--- src/rtl/ped_signal_ctrl.sv ---
// ped_signal_ctrl: pedestrian signal head FSM; define PED_COUNTDOWN_EN for the FLASH countdown digit on hex_count
module ped_signal_ctrl #(
  parameter int WALK_TIME  = 8,
  parameter int FLASH_TIME = 5
) (
  input  logic       clk,
  input  logic       reset_n,
  input  logic       tick,
  input  logic       enable,
  input  logic       walk_req,
  input  logic       grant,
  output logic       walk_active,
  output logic       ped_done,
  output logic [6:0] hex_symbol,
  output logic [6:0] hex_count
);
  typedef enum logic [1:0] {OFF, DONT_WALK, WALK, FLASH} state_t;
  state_t     state;
  logic [7:0] cnt;
  logic       req_l;
  logic       ph;
  always_ff @(posedge clk or negedge reset_n) begin
    if (!reset_n) begin
      state    <= OFF;
      cnt      <= 8'd0;
      req_l    <= 1'b0;
      ph       <= 1'b0;
      ped_done <= 1'b0;
    end else begin
      ped_done <= 1'b0;
      if (!enable) begin
        state <= OFF;
        cnt   <= 8'd0;
        req_l <= 1'b0;
        ph    <= 1'b0;
      end else begin
        if (walk_req && state != OFF) req_l <= 1'b1;
        case (state)
          OFF:       state <= DONT_WALK;
          DONT_WALK: if (req_l && grant) begin
            state <= WALK;
            cnt   <= 8'(WALK_TIME);
            req_l <= 1'b0;
          end
          WALK:      if (tick) begin
            if (cnt == 8'd1) begin
              state <= FLASH;
              cnt   <= 8'(FLASH_TIME);
              ph    <= 1'b1;
            end else cnt <= cnt - 8'd1;
          end
          FLASH:     if (tick) begin
            cnt <= cnt - 8'd1;
            ph  <= ~ph;
            if (cnt == 8'd1) begin
              state    <= DONT_WALK;
              ped_done <= 1'b1;
            end
          end
          default:   state <= OFF;
        endcase
      end
    end
  end
  assign walk_active = state == WALK || state == FLASH;
  assign hex_symbol  = (state == DONT_WALK || (state == FLASH && ph)) ? 7'b0100001 :
                       state == WALK ? 7'b1011111 : 7'b1111111;
`ifdef PED_COUNTDOWN_EN
  logic [6:0] digit;
  always_comb begin
    digit = 7'b1111111;
    case (cnt)
      8'd0: digit = 7'b1000000;
      8'd1: digit = 7'b1111001;
      8'd2: digit = 7'b0100100;
      8'd3: digit = 7'b0110000;
      8'd4: digit = 7'b0011001;
      8'd5: digit = 7'b0010010;
      8'd6: digit = 7'b0000010;
      8'd7: digit = 7'b1111000;
      8'd8: digit = 7'b0000000;
      8'd9: digit = 7'b0010000;
      default: digit = 7'b1111111;
    endcase
  end
  assign hex_count = state == FLASH ? digit : 7'b1111111;
`else
  assign hex_count = 7'b1111111;
`endif
endmodule
--- config.mk ---
export PLATFORM = asap7
export DESIGN_NAME = ped_signal_ctrl
export DESIGN_NICKNAME = d
export VERILOG_FILES = /design/src/rtl/ped_signal_ctrl.sv
export SDC_FILE = /design/constraint.sdc
export NUM_CORES = 1
export LEC_CHECK = 0
export ABC_AREA = 1
export ABC_CLOCK_PERIOD_IN_PS = 552
export BUFFER_PORTS_ARGS = -buffer_cell BUFx4_ASAP7_75t_R
export CELL_PAD_IN_SITES_DETAIL_PLACEMENT = 0
export CELL_PAD_IN_SITES_GLOBAL_PLACEMENT = 1
export CORE_ASPECT_RATIO = 1.4
export CORE_MARGIN = 2
export CORE_UTILIZATION = 46
export CORNER = BC
export CTS_BUF_LIST = BUFx8_ASAP7_75t_R BUFx16f_ASAP7_75t_R
export DETAILED_ROUTE_END_ITERATION = 10
export PLACE_DENSITY_LB_ADDON = 0.1
export RECOVER_POWER = 100
export SETUP_SLACK_MARGIN = 2.0
export SLEW_MARGIN = 20
export SYNTH_ARGS = -nofsm -noshare
export SYNTH_HDL_FRONTEND = slang
export SYNTH_SLANG_ARGS = --single-unit
--- constraint.sdc ---
# times in ps, capacitances in fF
create_clock -name clk -period 552 [get_ports clk]
set_input_delay 110.4 -clock clk [delete_from_list [all_inputs] [get_ports clk]]
set_output_delay 110.4 -clock clk [all_outputs]
set_load 1 [all_outputs]
Word level (Yosys, flattened, before mapping)
Cells that the tools add are included.
- bitwise logic cells: 1
- add/sub/neg operators: 1
- shifts and indexed selects: 0
- $lt $le $gt $ge: 0
- multipliers: 0
- div/mod/pow operators: 0
- equality and inequality tests: 11
- muxes and demuxes: 28
- reductions and logical operators: 10
- operator list (cell ; count):
    $mux W8 ; 5
    $pmux W8 S3 ; 1
    $ne A3 B3 Y1 const B ; 5
    $mux W1 ; 12
    $mux W2 ; 6
    $eq A8 B1 Y1 const B ; 1
    $pmux W2 S4 ; 1
    $reduce_and A4 Y1 ; 2
    $sub A8 B1 Y8 const B ; 1
    $mux W7 ; 1
    $mux W6 ; 1
    $reduce_and A5 Y1 ; 1
    $eq A2 B2 Y1 const B ; 2
    $ne A4 B1 Y1 const B ; 1
    $logic_and A1 B1 Y1 ; 3
    $ne A3 B1 Y1 const B ; 1
    $eq A2 B1 Y1 const B ; 1
    $logic_not A2 Y1 ; 1
    $logic_or A1 B1 Y1 ; 2
    $pmux W1 S2 ; 1
    $reduce_bool A2 Y1 ; 1
    $not A1 Y1 ; 1
- word-level logic and storage cells: 56
- ROM bits: 0
- memories: 0
- bits in writable memories: 0
- bits of input ports: 6
- latch bits: 0
- output and inout port bits: 16
- register bits: 13

Depth between registers and ports, before layout
Gate-level depths: netlist (run 1).
- depth in word-level cells: 6
- depth in mapped cells: 8

Worst setup path before layout (run 1)
Ideal clock, no wire load.
- path type: in2reg
- start: input port enable
- end: register cnt[3]
- stages: 5
- library setup time: 15.2 ps
- setup slack: 313.6 ps
- buffers on the path: 0
- data arrival time: 223.1 ps
- data required time: 536.8 ps
- path through: INVx2 -> AOI21x1 -> AOI211x1 -> OR2x2 -> OAI21x1
- cells in the longest elaborated chain, start to end: 2
- elaborated cells between the ends (all ways): 6
- ends and longest elaborated chain (item ; line ; RTL):
    start, declared ; 9 ; input logic enable,
    $ne A4 B1 Y1 (no line) / $ne A3 B3 Y1 (equally long branches) ; - ;
    $reduce_and A4 Y1 (no line) ; - ;
    end signal, assigned ; 42 ; cnt <= 8'(WALK_TIME);
    end signal, assigned ; 48 ; cnt <= 8'(FLASH_TIME);
    end signal, assigned ; 50 ; end else cnt <= cnt - 8'd1;
    end, declared ; 19 ; logic [7:0] cnt;
Several ways; a longest one is shown, not always the timed one.
A chain may end at the register's enable or synchronous reset.

Final worst setup path (run 1)
- start: register state[0]
- end: output port hex_symbol[3]
- cells in the longest elaborated chain, start to end: 4
- elaborated cells between the ends (all ways): 5
- ends and longest elaborated chain (item ; line ; RTL):
    start, declared ; 18 ; state_t state;
    start signal, assigned ; 24 ; state <= OFF;
    start signal, assigned ; 32 ; state <= OFF;
    start signal, assigned ; 39 ; OFF: state <= DONT_WALK;
    $eq A2 B2 Y1 ; 66 ; assign hex_symbol = (state == DONT_WALK || (state == FLASH && ph)) ? 7'b0100001 :
    $logic_and A1 B1 Y1 ; 66 ;
    $logic_or A1 B1 Y1 * ; 66 ;
    $mux W7 * ; 66 ;
    end, declared ; 14 ; output logic [6:0] hex_symbol,
Every way passes the cells marked *; elsewhere a longest branch is shown, timed or not.

==> results.md, run 1 <==
- Clock Sinks: 13
- TritonRoute pass-1 iters: 2
- Core region area: 28.8 µm²
- Die X: 8.74 µm
- Mean post-synth cell area: 0.122 µm²
- Worst Setup Path Type: flip-flop to output pin
- HP Class: flip-flop to flip-flop
- P&R area growth vs syn: 19.1%
- Post-CTS Hold Buffers: 0
- Cells after synthesis: 118
- Layout Skew: 0.895 ps
- Final worst-path cycle share: 48.7%
- Starting Density: 50.1%
- Syn Std Cell Area: 14.4 µm²
- Area occupied by multi-input gates: 7.20 µm²
- Ant diodes: 0
- Share of the synthesized area in the top cell type: 34.1%
- Number of port buffers: 13
- Worst slew margin: 70.0%
- Critical path's slowest cell: DFFASRHQNx1
- GRT Overall Usage: 3.69%
- Share of layout cells above drive strength 1: 19.9%
- Number of DRC markers in iteration 0: 2
- Vias/cell: 5.02
- Layout net count: 148
- Slew @ Worst Pin: 96.1 ps
- Placed cell count: 183
- Die Ht: 10.6 µm
- Drc violations: 0
- # rows: 23
- Post-CTS sizing: 0
- Setup crit end kind: output pin
- Post-DRT Antenna Nets: 0
- YS warnings: 1
- Worst-path clk slew: 9 ps
- Clk buf depth: 2
- Non-Filler Instances: 187
- Post-CTS Setup Inserts: 0
- Final setup vio count: 0
- Grt ovf: 0
- Max Freq: 3720 MHz
- Final core occ: 59.7%
- Fin. max-slew vios: 0
- CTS tree: built
- Hold Violations, Final: 0
- Outcome: completed
- Largest stage delay, worst path: 68 ps
- Pwr dens: 15,700 mW/mm²
- Die area: 92.9 µm²
- Placer congestion estimate: 0.522
- Final period demand of the worst path: 269 ps
- CP required: 442 ps
- #FFs+latches synth: 13
- Post-synth ARST share: 100%
- CP arrival: 158 ps
- Seq/Total Area, Yosys: 34.1%
- Setup_tns: 0 ps
- CTS root buffer: BUFx8
- Worst skew pair latency: 33 ps
- Via Count: 939
- Most numerous cell in the Yosys netlist: INVx1
- Ports: 22
- Detail Placement HPWL: 221 µm
- Largest net degree at the start of global routing: 14
- Maxcap violations: 0
- RSZ-0062 raised after global routing: no
- Leak Pwr: 0.00807 µW
- Pre-CTS setup slack: 280 ps
- Storage cell area: 4.93 µm²
- Average wire per standard cell: 1.38 µm
- Yosys cell types: 24
- Yosys top cell by area: DFFASRHQNx1
- Maximum fanout along the worst path: 9
- Peak VDD IR: 6010 µV
- Top_reg_cell synth: DFFASRHQNx1
- Setup WS post-layout: 283 ps
- Vias in the first global route: 940
- Ranking of synthesized cells by area: DFFASRHQNx1 (34%), NOR2x1 (9.1%), AOI21x1 (7.3%), NAND2x1 (6.7%), BUFx2 (6.6%)
- Synth top cells by count: INVx1 (18), NOR2x1 (15), BUFx2 (13), DFFASRHQNx1 (13), NAND2x1 (11)
- Inserted Clock Buffers: 3
- Worst setup SP type: flip-flop
- Worst-path cell chain: AO21x1 > BUFx4
- First-pass GRT wire length: 428 µm
- H-tree depth: 1
- Fillers: 178
- Detailed Route WL: 258 µm
## worst max-delay path: cells and delay by family (launching register included)
family          cells  cell delay (ps)
flops               1               68
buf+inv             1               23
compound gates      1               32
## final timing paths
path	from	end	slack, ps	depth (start not counted)
max in group asynchronous	reset_n	cnt[0]$_DFFE_PN0P_	461	1
min reg2reg	cnt[2]$_DFFE_PN0P_	cnt[2]$_DFFE_PN0P_	49	1
min in group asynchronous	reset_n	cnt[7]$_DFFE_PN0P_	82	1
min	cnt[2]$_DFFE_PN0P_	cnt[2]$_DFFE_PN0P_	49	1
max	state[0]$_DFFE_PN0P_	hex_symbol[3]	283	2
max reg2reg	state[0]$_DFFE_PN0P_	cnt[3]$_DFFE_PN0P_	345	4
## cells by family (layout without fill, tap and decap cells)
kind of cell,count (synthesis),after routing,share of synthesized area (%)
other cells,1,21,0.303
compound gates,27,27,21.8
xor+xnor,1,1,1.11
simple gates,42,42,28.3
buf+inv,34,37,14.4
flops,13,13,34.1
## through the flow
step	cell area [µm²]	hold WS (ps)	power (µW)
after floorplan	15.3	45.5	217
after global placement	16.9	48.7	238
after detailed placement	16.9	48.7	239
after CTS	17.4	49.1	277
after global routing	17.2	50.9	284
final	17.2	48.6	271
## flip-flops by register name, summed over array words and instances (netlist names)
signal    cells
state         2
req_l         1
cnt           8
ph            1
ped_done      1
## final cells by class
type / instances / area share [%]
repair buffers: 13 / 7.54
inverters: 20 / 5.51
well taps: 46 / 7.80
tie cells: 21 / 5.34
clock inverters: 1 / 0.254
multi-input cells: 70 / 41.9
flip-flops and latches: 13 / 28.6
clock buffers: 3 / 3.05
## placed cells by master, fill, tap and decap left out, types with 3 or more instances in the layout
cell type     n
NOR2x1       16
OR2x2         5
AND2x2        3
TIEHIx1      21
OAI21x1       8
NAND2x1      11
DFFASRHQNx1  13
AND3x1        4
BUFx8         3
INVx1        20
AO21x1        4
AOI21x1       9
BUFx4        12
## power by group
part           switching [µW]  internal (µW)  leakage [µW]
Sequential               21.7           50.1       0.00141
Clock                    12.5           25.0      0.000473
Combinational            89.8           71.8       0.00619
## routing by layer
| metal | part of all wire (%) | wire length, µm | global-route usage [%] |
|---|---|---|---|
| M5 | 7.8 | 20 | 2.52 |
| M7 | 0 | 0 | 0 |
| M4 | 5.8 | 15 | 1.35 |
| M3 | 55 | 142 | 8.15 |
| M6 | 0 | 0 | 0 |
| M2 | 31 | 81 | 5.93 |
(Power assumes the default switching activity.)
==> inputs of run 2 (changes only) <==
ABC_AREA = 0   (was 1)
ABC_CLOCK_PERIOD_IN_PS = 270   (was 552)
CORE_UTILIZATION = 41   (was 46)
clock period = 270 ps   (was 552 ps; I/O delays follow)
==> results.md, run 2 <==
- Vias/cell: 5.28 (was 5.02)
- Peak VDD IR: 4880 µV (was 6010 µV)
- CP arrival: 175 ps (was 158 ps)
- Die X: 8.75 µm (was 8.74 µm)
- Part of the power in registers: 29.6% (was 26.5%)
- Mean post-synth cell area: 0.124 µm² (was 0.122 µm²)
- Syn Std Cell Area: 12.9 µm² (was 14.4 µm²)
- Post-CTS Hold Buffers: 0 (unchanged)
- Final period demand of the worst path: 229 ps
- Maximum fanout along the worst path: 11 (was 9)
- Leak Pwr: 0.00811 µW (was 0.00807 µW)
- Clk pwr share: 21.8% (was 13.8%)
- Largest net degree at the start of global routing: 14 (unchanged)
- Die area: 93.2 µm² (was 92.9 µm²)
- Sw Ratio: 33.6% (was 45.8%)
- Worst setup SP type: flip-flop (unchanged)
- TritonRoute pass-1 iters: 4 (was 2)
- Hold Violations, Final: 0 (unchanged)
- Maxcap violations: 0 (unchanged)
- Max reg flops: 8 (unchanged)
- GRT Overall Usage: 3.58% (was 3.69%)
- Synth top cells by count: INVx1 (16), DFFASRHQNx1 (13), BUFx2 (12) (was INVx1 (18), NOR2x1 (15), BUFx2 (13), DFFASRHQNx1 (13), NAND2x1 (11))
- Fin. max-slew vios: 0 (unchanged)
- Post-DRT Antenna Nets: 0 (unchanged)
- #FFs+latches synth: 13 (unchanged)
- Drc violations: 0 (unchanged)
- Clk buf depth: 2 (unchanged)
- Pwr dens: 22,200 mW/mm² (was 15,700 mW/mm²)
- Worst-path cell chain: INVx1 > AO21x1 > BUFx4 (was AO21x1 > BUFx4)
- Worst-path clk slew: 10 ps (was 9 ps)
- Worst skew pair latency: 33 ps (about the same)
- Post-synth ARST share: 100% (unchanged)
- CTS root buffer: BUFx8 (unchanged)
- Most frequent cells in the layout: TIEHIx1 (21), INVx1 (17), DFFASRHQNx1 (13) (was TIEHIx1 (21), INVx1 (20), NOR2x1 (16))
- Yosys top cell by area: DFFASRHQNx1 (unchanged)
- YS warnings: 1 (unchanged)
- Ant diodes: 0 (unchanged)
- # rows: 24 (was 23)
- Ports: 22 (unchanged)
- Number of port buffers: 13 (unchanged)
- RSZ-0062 raised after global routing: no (unchanged)
- Top_reg_cell synth: DFFASRHQNx1 (unchanged)
- H-tree depth: 1 (unchanged)
- Setup_tns: 0 ps (unchanged)
- P_int: 233 µW (was 147 µW)
- Area after DPL: 15.3 µm² (was 16.9 µm²)
- Share of the synthesized area in the top cell type: 38.1% (was 34.1%)
- Most common cell after layout, fill and taps aside: TIEHIx1 (unchanged)
- Largest regs: cnt (8), state (2) (unchanged)
- Hold Worst Slack: 24.0 ps (was 48.6 ps)
- Placer congestion estimate: 0.510 (was 0.522)
- HP Class: input pin to async pin (was flip-flop to flip-flop)
- Slew @ Worst Pin: 66.7 ps (was 96.1 ps)
- P&R area growth vs syn: 21.7% (was 19.1%)
- Fillers: 190 (was 178)
- First-pass GRT wire length: 430 µm (was 428 µm)
- Cells after synthesis: 104 (was 118)
- Detailed Route WL: 256 µm (was 258 µm)
- Die Ht: 10.6 µm (about the same)
- Vias in the first global route: 917 (was 940)
- Via Count: 918 (was 939)
- Post-CTS Setup Inserts: 0 (unchanged)
- Inserted Clock Buffers: 3 (unchanged)
- Final Total Pwr: 350 µW (was 271 µW)
- Finished Cell Area: 15.8 µm² (was 17.2 µm²)
- Post-CTS sizing: 0 (unchanged)
- Final setup vio count: 0 (unchanged)
- Buf/Inv on CP: 2 (was 1)
- Final worst-path cycle share: 84.8%
- Grt ovf: 0 (unchanged)
- Most numerous cell in the Yosys netlist: INVx1 (unchanged)
- Worst Setup Path Type: flip-flop to output pin (unchanged)
- Setup crit end kind: output pin (unchanged)
- Largest stage delay, worst path: 53 ps (was 68 ps)
- Combinational share of power: 48.6% (was 59.7%)
- Detail Placement HPWL: 210 µm (was 221 µm)
- Sw Pwr: 118 µW (was 124 µW)
- Layout net count: 133 (was 148)
- Seq/Total Area, Yosys: 38.1% (was 34.1%)
- CP required: 216 ps (was 442 ps)
- Critical path's slowest cell: DFFASRHQNx1 (unchanged)
- Share of layout cells above drive strength 1: 31.0% (was 19.9%)
- Ranking of synthesized cells by area: DFFASRHQNx1 (38%), AO21x1 (7.4%), BUFx2 (6.8%), NAND2x1 (6.1%), OA21x2 (5.5%) (was DFFASRHQNx1 (34%), NOR2x1 (9.1%), AOI21x1 (7.3%), NAND2x1 (6.7%), BUFx2 (6.6%))
- Core region area: 30.1 µm² (was 28.8 µm²)
- Layout Skew: 1.21 ps (was 0.895 ps)
- Average wire per standard cell: 1.47 µm (was 1.38 µm)
- CTS tree: built (unchanged)
- Final core occ: 52.4% (was 59.7%)
- Worst slew margin: 79.2% (was 70.0%)
- Yosys cell types: 25 (was 24)
- Starting Density: 43.0% (was 50.1%)
- Crit-path leading delay family: buffers and inverters (was flip-flops)
- Max Freq: 4370 MHz
- Top reg by flops: cnt (unchanged)
- Number of DRC markers in iteration 0: 6 (was 2)
- Clock Sinks: 13 (unchanged)
- Outcome: completed (unchanged)
run 2: cell types whose count changed after synthesis, sizes merged, moves of 3 or more:
cell	before	now
OR2	5	0
AO21	4	11
AO32	0	3
OAI21	8	1
AOI21	9	1
OA211	0	3
OA21	2	7
NOR2	16	1
AND2	3	8
INV	20	16
run 2: routing by layer:
metal	GRT usage [%]	vias up	wire length, µm
M2	6.38	501	84
M6	0	0	0
M3	7.59	43	136
M7	0	-	0
M4	2.17	18	24
M1	-	356	-
M5	1.24	0	10
run 2: cell families after synthesis:
group | Yosys count | share of synthesized area, %
buf+inv | 31 | 15.1
simple gates | 29 | 20.8
compound gates | 27 | 22.0
flops | 13 | 38.1
xor+xnor | 3 | 3.72
other cells | 1 | 0.338
run 2: through the flow:
step	std cells	worst slack, ps
5_1_grt	174	33.0
2_1_floorplan	124	95.2
6_report	174	40.9
3_3_place_gp	170	68.9
3_5_place_dp	170	67.1
4_1_cts	174	41.5
run 2: final timing paths:
check / to / cells past startpoint / slack [ps] / start
worst min-delay path: req_l$_DFF_PN0_ / 1 / 24 / reset_n
max in group asynchronous: ph$_DFFE_PN0P_ / 1 / 237 / reset_n
min in group clk: req_l$_DFF_PN0_ / 2 / 46 / walk_req
worst max-delay path: hex_symbol[6] / 3 / 41 / state[1]$_DFFE_PN0P_
worst min register to register: cnt[2]$_DFFE_PN0P_ / 2 / 58 / cnt[2]$_DFFE_PN0P_
worst max register to register: cnt[4]$_DFFE_PN0P_ / 5 / 66 / state[1]$_DFFE_PN0P_
run 2: power groups by stage:
stage	sequential (µW)	combinational (µW)	clock, µW
after detailed placement	105	172	0
after global placement	105	172	0
final	104	170	76.4
after CTS	104	173	76.3
after floorplan	94.4	160	0
after global routing	105	179	79.8
run 2: cell type report:
class                   count  area [µm²]  area share (%)
inverters                  16       0.700            4.44
multi-input cells          59        5.95            37.7
clock buffers               3       0.525            3.33
repair buffers             13        1.30            8.23
clock inverters             1      0.0437           0.278
tie cells                  21       0.919            5.83
flip-flops and latches     13        4.93            31.3
well taps                  48        1.40            8.88
==> inputs of run 3 (changes only) <==
ABC_AREA = 1   (was 0)
ABC_CLOCK_PERIOD_IN_PS = 200   (was 270)
CORE_UTILIZATION = 38   (was 41)
clock period = 200 ps   (was 270 ps; I/O delays follow)
==> results.md, run 3 (synthesis gave the netlist of run 1 again) <==
- Share of layout cells above drive strength 1: 24.7% (was 31.0%)
- Max reg flops: 8 (unchanged)
- Setup crit end kind: output pin (unchanged)
- Leak Pwr: 0.00860 µW (was 0.00811 µW)
- Vias/cell: 4.92 (was 5.28)
- Largest net degree at the start of global routing: 14 (unchanged)
- Die area: 104 µm² (was 93.2 µm²)
- Layout net count: 153 (was 133)
- HP Class: input pin to async pin (unchanged)
- Top reg by flops: cnt (unchanged)
- M4 WL: 23 µm (was 24 µm)
- Detail Placement HPWL: 243 µm (was 210 µm)
- CTS root buffer: BUFx8 (unchanged)
- Clock Sinks: 13 (unchanged)
- Pwr dens: 43,600 mW/mm² (was 22,200 mW/mm²)
- First-pass GRT wire length: 472 µm (was 430 µm)
- Vias in the first global route: 1,013 (was 917)
- Most common cell after layout, fill and taps aside: TIEHIx1 (unchanged)
- Clk buf depth: 2 (unchanged)
- Ports: 22 (unchanged)
- Combinational share of power: 63.0% (was 48.6%)
- M2 Routed Length: 89 µm (was 84 µm)
- Area after DPL: 17.5 µm² (was 15.3 µm²)
- Layout Skew: 1.11 ps (was 1.21 ps)
- Finished Cell Area: 18.0 µm² (was 15.8 µm²)
- Via Count: 975 (was 918)
- Core region area: 36.0 µm² (was 30.1 µm²)
- Fillers: 217 (was 190)
- Final period demand of the worst path: 186 ps
- Maxcap violations: 0 (unchanged)
- Final setup vio count: 0 (unchanged)
- Setup_tns: 0 ps (unchanged)
- Largest stage delay, worst path: 54 ps (was 53 ps)
- Placer congestion estimate: 0.522 (was 0.510)
- Final Total Pwr: 783 µW (was 350 µW)
- Critical path's slowest cell: DFFASRHQNx1 (unchanged)
- Grt ovf: 0 (unchanged)
- Worst Setup Path Type: flip-flop to output pin (unchanged)
- Worst-path clk slew: 10 ps (about the same)
- RSZ-0062 raised after global routing: no (unchanged)
- Clk pwr share: 13.4% (was 21.8%)
- Worst slew margin: 84.8% (was 79.2%)
- Final worst-path cycle share: 93.1%
- CTS tree: built (unchanged)
- Worst-path cell chain: INVx6 > AO21x1 > BUFx4 (was INVx1 > AO21x1 > BUFx4)
- GRT Overall Usage: 3.53% (was 3.58%)
- Worst setup SP type: flip-flop (unchanged)
- Ant diodes: 0 (unchanged)
- Max Freq: 5370 MHz
- Drc violations: 0 (unchanged)
- Most frequent cells in the layout: TIEHIx1 (21), INVx1 (19), NOR2x1 (15) (was TIEHIx1 (21), INVx1 (17), DFFASRHQNx1 (13))
- TritonRoute pass-1 iters: 2 (was 4)
- P_int: 426 µW (was 233 µW)
- P&R area growth vs syn: 24.4% (was 21.7%)
- Starting Density: 40.1% (was 43.0%)
- M3 wire len: 149 µm (was 136 µm)
- Post-CTS Hold Buffers: 0 (unchanged)
- Peak VDD IR: 10,300 µV (was 4880 µV)
- Inserted Clock Buffers: 3 (unchanged)
- Part of the power in registers: 23.6% (was 29.6%)
- # rows: 26 (was 24)
- Outcome: completed (unchanged)
- Post-DRT Antenna Nets: 0 (unchanged)
- Sw Pwr: 357 µW (was 118 µW)
- Worst skew pair latency: 33 ps (about the same)
- Number of DRC markers in iteration 0: 22 (was 6)
- Average wire per standard cell: 1.42 µm (was 1.47 µm)
- CP arrival: 146 ps (was 175 ps)
- Die X: 9.21 µm (was 8.75 µm)
- Number of port buffers: 13 (unchanged)
- Maximum fanout along the worst path: 8 (was 11)
- Sw Ratio: 45.6% (was 33.6%)
- Hold Violations, Final: 0 (unchanged)
- Die Ht: 11.3 µm (was 10.6 µm)
- Highest metal used: M5 (unchanged)
- Largest regs: cnt (8), state (2) (unchanged)
- Slew @ Worst Pin: 48.7 ps (was 66.7 ps)
- Worst R2R Path Depth: 6 (was 5)
- CP required: 160 ps (was 216 ps)
- Detailed Route WL: 281 µm (was 256 µm)
- Fin. max-slew vios: 0 (unchanged)
- H-tree depth: 1 (unchanged)
- Hold Worst Slack: 10.4 ps (was 24.0 ps)
[run 3: changes by cell type in the layout (fill, tap and decap cells not counted), sizes merged, moves of 7 or more]
cell   change
AO21       -7
AOI21      +8
NOR2      +15
OAI21      +7
[run 3: power by group through the flow]
stage	Combinational [µW]	Sequential (µW)	Clock, µW
after floorplan	422	177	0
final	494	185	105
after detailed placement	499	192	0
after global routing	523	188	111
after CTS	512	186	106
after global placement	497	191	0
[run 3: repair_timing]
action | CTS | global route
setup endpoints to repair | 6 | 5
setup buffers | 1 | 0
pin swaps | 0 | 0
resized for setup | 1 | 0
[run 3: critical path, delay by kind of cell (launching register included)]
kind,cells,cell delay (ps)
DFF,1,54
buffers and inverters,2,34
AOI/OAI and AO/OA,1,24
[run 3: metal layers]
| metal | vias up | global-route usage [%] |
|---|---|---|
| M1 | 390 | - |
| M2 | 522 | 6.07 |
| M3 | 45 | 7.65 |
| M4 | 18 | 1.65 |
| M5 | 0 | 1.75 |
| M6 | 0 | 0 |
| M7 | - | 0 |
[run 3: area by class of cell]
cell class	count	area (µm²)	share of cell area, %
Clock buffer	3	0.525	2.92
Clock inverter	1	0.0437	0.243
Inverter	20	0.962	5.35
Multi-Input combinational cell	70	7.39	41.1
Sequential cell	13	4.93	27.4
Tap cell	52	1.52	8.43
Tie cell	21	0.919	5.11
Timing Repair Buffer	18	1.69	9.41
[run 3: final timing paths]
check,from,endpoint,slack (ps)
max in group asynchronous,reset_n,cnt[3]$_DFFE_PN0P_,179
setup reg to reg,state[1]$_DFFE_PN0P_,cnt[6]$_DFFE_PN0P_,15
min in group clk,enable,cnt[3]$_DFFE_PN0P_,32
setup / recovery,state[1]$_DFFE_PN0P_,hex_symbol[4],14
hold / removal,reset_n,cnt[5]$_DFFE_PN0P_,10
hold reg to reg,cnt[5]$_DFFE_PN0P_,cnt[5]$_DFFE_PN0P_,50
[run 3: through the flow]
step	utilization, %	cells	setup WS (ps)
2_1_floorplan	-	138	9.17
3_3_place_gp	48.5	194	17.1
3_5_place_dp	48.5	194	15.0
4_1_cts	50.4	199	2.39
5_1_grt	49.9	198	10.1
6_report	49.9	198	13.8
